<file path="src/rtl/regfile_scanner.sv">
// regfile_scanner: debug read-out engine for the pipeline register file.
// On a start pulse it walks addresses FIRST..LAST on the regfile's spare read
// port. Each captured value is presented as an {address, data} beat on a
// valid/ready stream. A one-cycle done pulse follows the final beat.
//
// Optional feature macro: SCAN_SKIP_ZERO_EN
//   defined   -> registers that read as zero are skipped and produce no beat
//                (1 cycle each); done still pulses at the end of the range.
//   undefined -> every address in the range produces exactly one beat.
module regfile_scanner #(
  parameter int ADDR_W = 5,
  parameter int DATA_W = 32,
  parameter int FIRST  = 0,
  parameter int LAST   = 31
) (
  input  logic              clk,
  input  logic              rst_n,
  input  logic              start,
  output logic [ADDR_W-1:0] rd_addr,
  input  logic [DATA_W-1:0] rd_data,
  output logic              out_valid,
  input  logic              out_ready,
  output logic [ADDR_W-1:0] out_addr,
  output logic [DATA_W-1:0] out_data,
  output logic              busy,
  output logic              done
);

  typedef enum logic [1:0] {
    S_IDLE,
    S_READ,
    S_SEND,
    S_DONE
  } state_t;

  localparam logic [ADDR_W-1:0] L_FIRST = ADDR_W'(FIRST);
  localparam logic [ADDR_W-1:0] L_LAST  = ADDR_W'(LAST);

  state_t              r_state;
  logic [ADDR_W-1:0]   r_cur;
  logic                r_outValid;
  logic [ADDR_W-1:0]   r_outAddr;
  logic [DATA_W-1:0]   r_outData;
  logic                r_busy;
  logic                r_done;

  logic                w_atLast;
  logic                w_skip;
  logic [ADDR_W-1:0]   w_nextCur;

  // The scan ends on an equality compare with LAST, so the increment never
  // needs to wrap even when LAST is the top of the address space.
  assign w_atLast  = (r_cur == L_LAST);
  assign w_nextCur = r_cur + ADDR_W'(1);

`ifdef SCAN_SKIP_ZERO_EN
  assign w_skip = (rd_data == '0);
`else
  assign w_skip = 1'b0;
`endif

  // Scan sequencer: walks the address range, captures read data into the
  // beat registers, holds the beat until the sink accepts it, then pulses done.
  always_ff @(posedge clk or negedge rst_n) begin
    if (!rst_n) begin
      r_state    <= S_IDLE;
      r_cur      <= L_FIRST;
      r_outValid <= 1'b0;
      r_outAddr  <= '0;
      r_outData  <= '0;
      r_busy     <= 1'b0;
      r_done     <= 1'b0;
    end else begin
      case (r_state)
        S_IDLE: begin
          r_done <= 1'b0;
          if (start) begin
            r_cur   <= L_FIRST;
            r_busy  <= 1'b1;
            r_state <= S_READ;
          end
        end
        S_READ: begin
          if (w_skip) begin
            if (w_atLast) begin
              r_done  <= 1'b1;
              r_state <= S_DONE;
            end else begin
              r_cur <= w_nextCur;
            end
          end else begin
            r_outAddr  <= r_cur;
            r_outData  <= rd_data;
            r_outValid <= 1'b1;
            r_state    <= S_SEND;
          end
        end
        S_SEND: begin
          if (out_ready) begin
            r_outValid <= 1'b0;
            if (w_atLast) begin
              r_done  <= 1'b1;
              r_state <= S_DONE;
            end else begin
              r_cur   <= w_nextCur;
              r_state <= S_READ;
            end
          end
        end
        S_DONE: begin
          r_done  <= 1'b0;
          r_busy  <= 1'b0;
          r_cur   <= L_FIRST;
          r_state <= S_IDLE;
        end
        default: begin
          r_state    <= S_IDLE;
          r_cur      <= L_FIRST;
          r_outValid <= 1'b0;
          r_busy     <= 1'b0;
          r_done     <= 1'b0;
        end
      endcase
    end
  end

  assign rd_addr   = r_cur;
  assign out_valid = r_outValid;
  assign out_addr  = r_outAddr;
  assign out_data  = r_outData;
  assign busy      = r_busy;
  assign done      = r_done;

endmodule

</file>
<file path="config.mk">
export PLATFORM = ihp-sg13g2
export DESIGN_NAME = regfile_scanner
export DESIGN_NICKNAME = d
export VERILOG_FILES = /design/src/rtl/regfile_scanner.sv
export SDC_FILE = /design/constraint.sdc
export NUM_CORES = 1
export LEC_CHECK = 0
export BUFFER_PORTS_ARGS = -buffer_cell sg13g2_buf_2
export CAP_MARGIN = 20
export CORE_MARGIN = 20
export CORE_UTILIZATION = 49
export DETAILED_ROUTE_END_ITERATION = 8
export PLACE_DENSITY = 0.81
export RECOVER_POWER = 100
export SLEW_MARGIN = 25
export SYNTH_ARGS = -nofsm -noshare
export SYNTH_HDL_FRONTEND = slang
export SYNTH_SLANG_ARGS = --single-unit
</file>
<file path="constraint.sdc">
create_clock -name clk -period 1.3 [get_ports clk]
set_clock_uncertainty 0.2 [all_clocks]
set_input_delay 0.26 -clock clk [delete_from_list [all_inputs] [get_ports clk]]
set_output_delay 0.26 -clock clk [all_outputs]
set_load 0.01 [all_outputs]
</file>
==> Yosys cells after proc, flatten, opt, wreduce, memory -nomap -nowiden <==
Index checks and enable logic that the tools add are counted.
{ "totals": {"ff_bits": 47, "input_bits": 36, "output_inout_bits": 45, "word_cells": 41} }
{ "op_classes": {"addsub": 1, "n_eq_ne": 8, "muxes": 15, "n_bitwise": 1, "n_reduce_logical": 9} }
{ "op_table": {"columns": ["op", "n"], "rows": [
  ["5-bit two-way mux", 3],
  ["5-bit case mux with 3 select lines", 1],
  ["2-bit inequality test, second input constant", 4],
  ["2-bit case mux with 4 select lines", 1],
  ["2-bit two-way mux", 3],
  ["1-bit case mux with 2 select lines", 3],
  ["2-bit AND reduction", 3],
  ["5-bit by 1-bit adder with 5-bit output, second input constant", 1],
  ["5-bit == test, second input constant", 1],
  ["2-bit == test, second input constant", 2],
  ["1-bit two-way mux", 4],
  ["4-bit AND reduction", 1],
  ["2-bit nonzero test", 2],
  ["3-bit AND reduction", 1],
  ["2-bit by 1-bit == test with 1-bit output, second input constant", 1],
  ["2-bit logical NOT", 1],
  ["2-bit OR reduction", 1],
  ["1-bit inverter", 1]
]} }

==> Logic depth before layout (Yosys ltp) <==
Gate-level depths: netlist of run 1.
{ "depth": {"word_depth": 4, "mapped_depth": 5, "ltp_nobuf": 4} }

==> Worst setup path before layout of run 1 <==
No wires, ideal clock.
{ "synth_timing": {"path_kind": "register to register", "start": "register r_state[1]", "end": "register r_cur[4], in the netlist rd_addr[4]", "setup_time_ns": 0.139, "arrival_time_ns": 0.821, "required_ns": 0.961, "setup_slack_ns": 0.140, "path_stages_with_launch": 5, "n_path_buf": 0, "synth_period_minus_slack_ns": 1.160, "path_cell_list": "dfrbpq_1 nand2b_2 o21ai_1 nand4_1 a221oi_1"} }
{ "synth_via": {"elab_chain_cells": 3, "word_cells_on_any_way": 10, "cone_classes": "eq/ne (6); mux (1); bitwise (1); reduce/logical (2)"} }
{ "synth_lines": {"columns": ["element", "line", "text"], "rows": [
  ["start, declared", "39", "state_t r_state;"],
  ["start signal, assigned", "66", "r_state <= S_IDLE;"],
  ["start signal, assigned", "80", "r_state <= S_READ;"],
  ["start signal, assigned", "87", "r_state <= S_DONE;"],
  ["2-bit == test (tied with other cells)", "74", "case (r_state)"],
  ["2-bit inequality test (no source line) / 1-bit inverter (equally long branches)", null, null],
  ["4-bit AND reduction (no source line)", null, null],
  ["end signal, assigned", "89", "r_cur <= w_nextCur;"],
  ["end signal, assigned", "105", "r_cur <= w_nextCur;"],
  ["end, declared", "40", "logic [ADDR_W-1:0] r_cur;"]
]} }
Several ways; a longest one is shown, not always the timed one.
A chain may end at the register's enable or synchronous reset.

==> impl_metrics.toml, run 1 <==
[run_status]
status = "finished clean"

[placement]
dp_hpwl_um = 5550
dpl-instance-area_sq_um = 4260
port_buffers = 80
dpl_worst_slack_ns = 0.0579
gp_congestion = 0.594

[power_and_ir_drop]
p_switching_uw = 1150
leakagePower_uw = 0.162
max-vdd-ir-drop_v = 0.00683
comb_power_share_pct = 27.9
clkPwrFrac_pct = 11.2
internal-power_uw = 3780
switching_share_pct = 23.2
p_seq_share_pct = 61.0
power_density_nw_per_um2 = 1120

[floorplan]
core.rowCount = 21
start_util_pct = 51.9
tap_cells = 0
dieWidth_um = 124
die_area_sq_um = 15300
io-pin-count = 81
core_area_sq_um = 6590
die_h_um = 124

[grt]
grt_pass1_wl_um = 10100
grt_pass1_vias = 1462
antenna_found_initial = 0
grt_remaining_overflow = 0
grt_usage_pct = 6.13
grt_max_degree = 9

[clock_tree]
clockRootBuffer = "buf_4"
path_clk_slew_ns = 0.04
htreeDepth = 3
post-cts-setup-buffers = 0
clockBufferDepth = 2
numCtsBuffers = 9
cts_tree = "built"
clk_latency_ns = 0.23
cts.sinks = 47

[min_path]
min_path_type = "input pin to register"

[worst_setup_path]
required_ns = 1.17
crit_path_end_kind = "asynchronous set/reset pin"
crit_arrival_ns = 1.11
crit_type = "input pin to asynchronous set/reset pin"
critPathLaunchType = "input pin"
critPathMaxFanout = 8

[sta]
hold_viol_final = 0
period_share_pct = 95.1
fin_crit_ns = 1.24
max-slew-margin-rel_pct = 90.9
rsz0062_at_grt = "false"
final_max_slew_viol_count = 0
finalSetupViolations = 0
fin_ws_ns = 0.0635
drv_fanout = 0
tightest_slew_ns = 0.227
tns_ns = 0
fmax_mhz = 809

[routing]
vias = 1375
drcViolationCount = 0
firstDrtPassIters = 4
wl_per_cell_um = 27.5
wl_um = 6820
wl_metal3_um = 3180
ant_nets = 0
dr_wl_metal4_um = 19
drt_iter0_drc = 33
wl_metal2_um = 3620
via_per_inst = 5.54

[finish]
drive_above_1_share_pct = 19.8
area_delta_synth_final_pct = 28.5
nNetsFinal = 285
fill_cells = 336
antenna_cells = 0
finalInstanceArea_sq_um = 4390
finish.utilization_pct = 66.6

[synthesis]
synth.avg_cell_area_sq_um = 24.8
synthCells = 138
ys_seq_elements = 47
synthesis.nets = 174
yosysSeqAreaShare_pct = 67.4
syn_area_sq_um = 3420
ys_types = 20
yosys_warnings = 1

[job]
maxCapViolCount = 0
[cells in the mapped netlist, drive strengths merged]
cell type  count  share of area, %
a221oi         1              0.42
nor2b          3              0.80
nor3           2              0.53
nand4          1              0.32
nand3          2              0.53
nand2b         4               1.2
a21oi          6               1.6
dfrbpq        47                67
o21ai         10               2.7
a21o           2              0.74
a22oi          1              0.32
nand2         10               2.1
or3            1              0.37
nor4           1              0.32
buf            5               1.2
nor2           3              0.64
inv            5              0.80
mux2          34                18
[what timing repair did]
item,4_1_cts,5_1_grt
endpoints found under the hold margin,1,4
setup endpoints to repair,0,11
hold buffers,1,4
gates resized for setup,0,3
[area by class of cell]
type / count / area (sq um) / area share, %
Sequential cell: 47 / 2300 / 52.4
Inverter: 5 / 27.2 / 0.620
Clock buffer: 9 / 131 / 2.97
Multi-Input combinational cell: 81 / 1040 / 23.7
Timing Repair Buffer: 105 / 885 / 20.2
Clock inverter: 1 / 5.44 / 0.124
[worst paths after layout]
path | slack, ns | to | cells past startpoint | startpoint
setup / recovery | 0.06 | out_data[0] | 4 | rst_n
hold / removal | 0.02 | out_data[29] | 2 | rd_data[29]
setup reg to reg | 0.11 | rd_addr[4] | 4 | r_state[1]
hold reg to reg | 0.09 | out_addr[0] | 2 | out_addr[0]
max in group clk | 0.11 | rd_addr[4] | 4 | r_state[1]
min in group asynchronous | 0.38 | out_addr[3] | 2 | rst_n
[layer usage]
| layer | GRT usage (%) | vias to the layer above | part of all wire (%) |
|---|---|---|---|
| Metal4 | 0 | 0 | 0.28 |
| Metal5 | 0 | - | 0 |
| Metal1 | - | 742 | - |
| Metal3 | 10.2 | 2 | 47 |
| Metal2 | 14.9 | 631 | 53 |
[kinds of logic after synthesis]
group | synth area share (%)
flops | 67.4
mux | 18.0
simple gates | 6.85
compound gates | 5.73
buf+inv | 2.02
[cells in the final DEF (no fill, tap or decap), drive strengths merged]
cell         synthesis  final
a21oi                6      6
buf                  5    109
mux2                34     34
nand4                1      1
o21ai               10     10
nand2b               4      4
nor2b                3      3
nor3                 2      2
nand3                2      2
nor4                 1      1
nor2                 3      3
nand2               10     10
inv                  5      6
a21o                 2      2
dfrbpq              47     47
a22oi                1      1
a221oi               1      1
or3                  1      1
dlygate4sd3          0      5
[critical path, stage by stage]
cell	delay, ns
dlygate4sd3_1	0.34
buf_1	0.10
buf_1	0.21
buf_1	0.20
[power groups by stage]
stage	registers [uW]	logic, uW	clock network, uW
2_1_floorplan	3120	708	0
3_3_place_gp	3030	1450	0
3_5_place_dp	3050	1480	0
4_1_cts	3020	1500	565
5_1_grt	3060	1500	615
6_report	3010	1370	551
[state kept, by name, summed over array words and instances (netlist names)]
signal and count:
busy 1, done 1, out_addr 5, out_data 32, out_valid 1, r_state 2, rd_addr 5
[per-stage QoR]
step | hold slack, ns | power, uW | instances
final | 0.0227 | 4930 | 248
after global routing | 0.00188 | 5170 | 248
after CTS | 0.00866 | 5080 | 244
after detailed placement | 0.0783 | 4530 | 233
after global placement | 0.0731 | 4480 | 233
after floorplan | 0.0877 | 3830 | 138
Power figures use the tool's default switching activity.
==> inputs of run 2 (changes only) <==
Settings changed: ABC_AREA from default to 1, CELL_PAD_IN_SITES_DETAIL_PLACEMENT from default to 0, CELL_PAD_IN_SITES_GLOBAL_PLACEMENT from default to 2, CORE_ASPECT_RATIO from default to 0.75, CORE_UTILIZATION 49 to 33, PLACE_DENSITY 0.81 to default, PLACE_DENSITY_LB_ADDON from default to 0.1.
==> run 2 against run 1 <==
Die area is 33% higher. Combinational power rose by 12%. Clock-buffer cell count unchanged. Hold slack worse by 0.0031 ns. Final cell count grew 5.2%. Sequential share of layout area down 1.3 points. Critical endpoint is now rd_addr[0]. Largest power group unchanged.
==> impl_metrics.toml, run 2 <==
[run_status]
status = "finished clean"

[clock_tree]
path_clk_slew_ns = 0.04
numCtsBuffers = 9
cts_tree = "built"
cts.sinks = 47
clockRootBuffer = "buf_4"
clockBufferDepth = 2
clk_latency_ns = 0.23
htreeDepth = 3

[synthesis]
synthCells = 146
syn_area_sq_um = 3450
ys.flop_type = "dfrbpq_1"
synthTopCellsByCount = "dfrbpq_1 (47), mux2_1 (34), nand2_1 (21)"
ys_types = 16
synth.avg_cell_area_sq_um = 23.7
synthesis.nets = 182
yosys-top-cells-area = "dfrbpq_1 (67%), mux2_1 (18%), nand2_1 (4.4%), nand3_1 (2.4%), nor2_1 (1.9%)"
synth.top_cell.area_share_pct = 66.6
synth_top_cell_by_area = "dfrbpq_1"
yosysSeqAreaShare_pct = 66.6
yosys_warnings = 1
yosys.cell_count.top_type = "dfrbpq_1"
ys_seq_elements = 47

[floorplan]
dieWidth_um = 158
io-pin-count = 81
die_h_um = 129
core.rowCount = 22
start_util_pct = 35.3
tap_cells = 0
die_area_sq_um = 20300
core_area_sq_um = 9780

[power_and_ir_drop]
leakagePower_uw = 0.349
power_uw = 5130
max-vdd-ir-drop_v = 0.0158
power_density_nw_per_um2 = 1140

[routing]
wl_metal2_um = 3980
ant_nets = 0
firstDrtPassIters = 4
wl_metal3_um = 3190
drcViolationCount = 0
drt_iter0_drc = 57
highest_layer = "Metal4"
via_per_inst = 5.38
vias = 1404
dr_wl_metal4_um = 32
wl_per_cell_um = 27.6
wl_um = 7200

[grt]
grt_remaining_overflow = 0
grt_max_degree = 9
antenna_found_initial = 0
grt_pass1_wl_um = 10900
grt_pass1_vias = 1571
grt_usage_pct = 4.98

[placement]
dp_hpwl_um = 5950
dpl-instance-area_sq_um = 4340
port_buffers = 80
gp_congestion = 0.486

[sta]
tns_ns = 0
rsz0062_at_grt = "false"
max-slew-margin-rel_pct = 90.7
period_share_pct = 94.3
drv_fanout = 0
hold_viol_final = 0
fmax_mhz = 816
tightest_slew_ns = 0.234
finalSetupViolations = 0
fin_crit_ns = 1.23
final_max_slew_viol_count = 0

[worst_setup_path]
crit_path_end_kind = "register"
crit_type = "input pin to register"
critPathLaunchType = "input pin"
crit_arrival_ns = 1.14
r2r_slack_ns = 0.10
required_ns = 1.21
critPathMaxFanout = 7

[finish]
final_common_cell = "buf_1"
nNetsFinal = 298
layout_common_cells = "buf_1 (62), dfrbpq_1 (47), buf_2 (37)"
drive_above_1_share_pct = 21.1
antenna_cells = 0
largest_reg_flops = 32
finalInstanceArea_sq_um = 4510
area_delta_synth_final_pct = 30.4

[job]
maxCapViolCount = 0

[min_path]
min_path_type = "input pin to register"
==> run 2: cell types whose count changed after synthesis, moves of 6 or more <==
| cell | delta |
|---|---|
| nor2_1 | +6 |
| nand2_1 | +11 |
| o21ai_1 | -10 |
| nand3_1 | +7 |
==> run 2: cells by family (layout without fill, tap and decap cells) <==
kind of cell	after synthesis	after routing	synth area share [%]
flip-flops	47	47	66.6
buffers and inverters	12	127	2.47
multiplexers	35	35	18.4
AND/OR/NAND/NOR	47	47	11.1
AO/OA/AOI/OAI	5	5	1.31
==> run 2: through the flow <==
step	cells	setup slack [ns]	hold slack (ns)	util [%]
final	261	0.0739	0.0196	46.1
after global routing	261	0.000408	0.0000623	46.1
after CTS	254	0.0332	0.000824	45.9
after detailed placement	243	0.0758	0.0813	44.4
after global placement	243	0.113	0.0794	44.4
after floorplan	146	0.189	0.0896	-
==> run 2: final cells by class <==
| cell class | instances | area [sq um] |
|---|---|---|
| Sequential cell | 47 | 2300 |
| Clock buffer | 9 | 131 |
| Multi-Input combinational cell | 87 | 1070 |
| Timing Repair Buffer | 110 | 960 |
| Fill cell | 608 | 5270 |
| Clock inverter | 1 | 5.44 |
| Inverter | 7 | 39.9 |
==> run 2: per-layer routing <==
metal | vias to the layer above | GRT usage [%]
Metal5 | - | 0
Metal4 | 0 | 0
Metal3 | 4 | 7.85
Metal2 | 637 | 12.6
Metal1 | 763 | -
==> run 2: timing repair <==
item                                    CTS  global route
endpoints found under the hold margin     1             7
gates resized for setup                   0             1
setup buffers                             0             1
endpoints found under the setup margin    0             8
hold buffers                              1             7
==> run 2: where the power goes <==
part	total, uW	switching (uW)	internal [uW]
Sequential	3030	194	2840
Combinational	1540	713	830
Clock	558	301	257
==> run 2: path summary, 6_finish.rpt <==
path | start | endpoint | cells after the start
max reg2reg | r_state[0] | out_data[28] | 5
min | rd_data[21] | out_data[21] | 2
max | out_ready | rd_addr[0] | 8
min in group asynchronous | rst_n | r_state[0] | 1
max in group asynchronous | rst_n | rd_addr[0] | 3
min reg2reg | done | done | 2
==> run 2: critical path: stages <==
cell,delay (ns)
dlygate4sd3_1,0.35
buf_1,0.09
nand2_1,0.08
nand3_1,0.05
buf_4,0.11
nand2_2,0.08
nand2_1,0.05
nand2_1,0.06
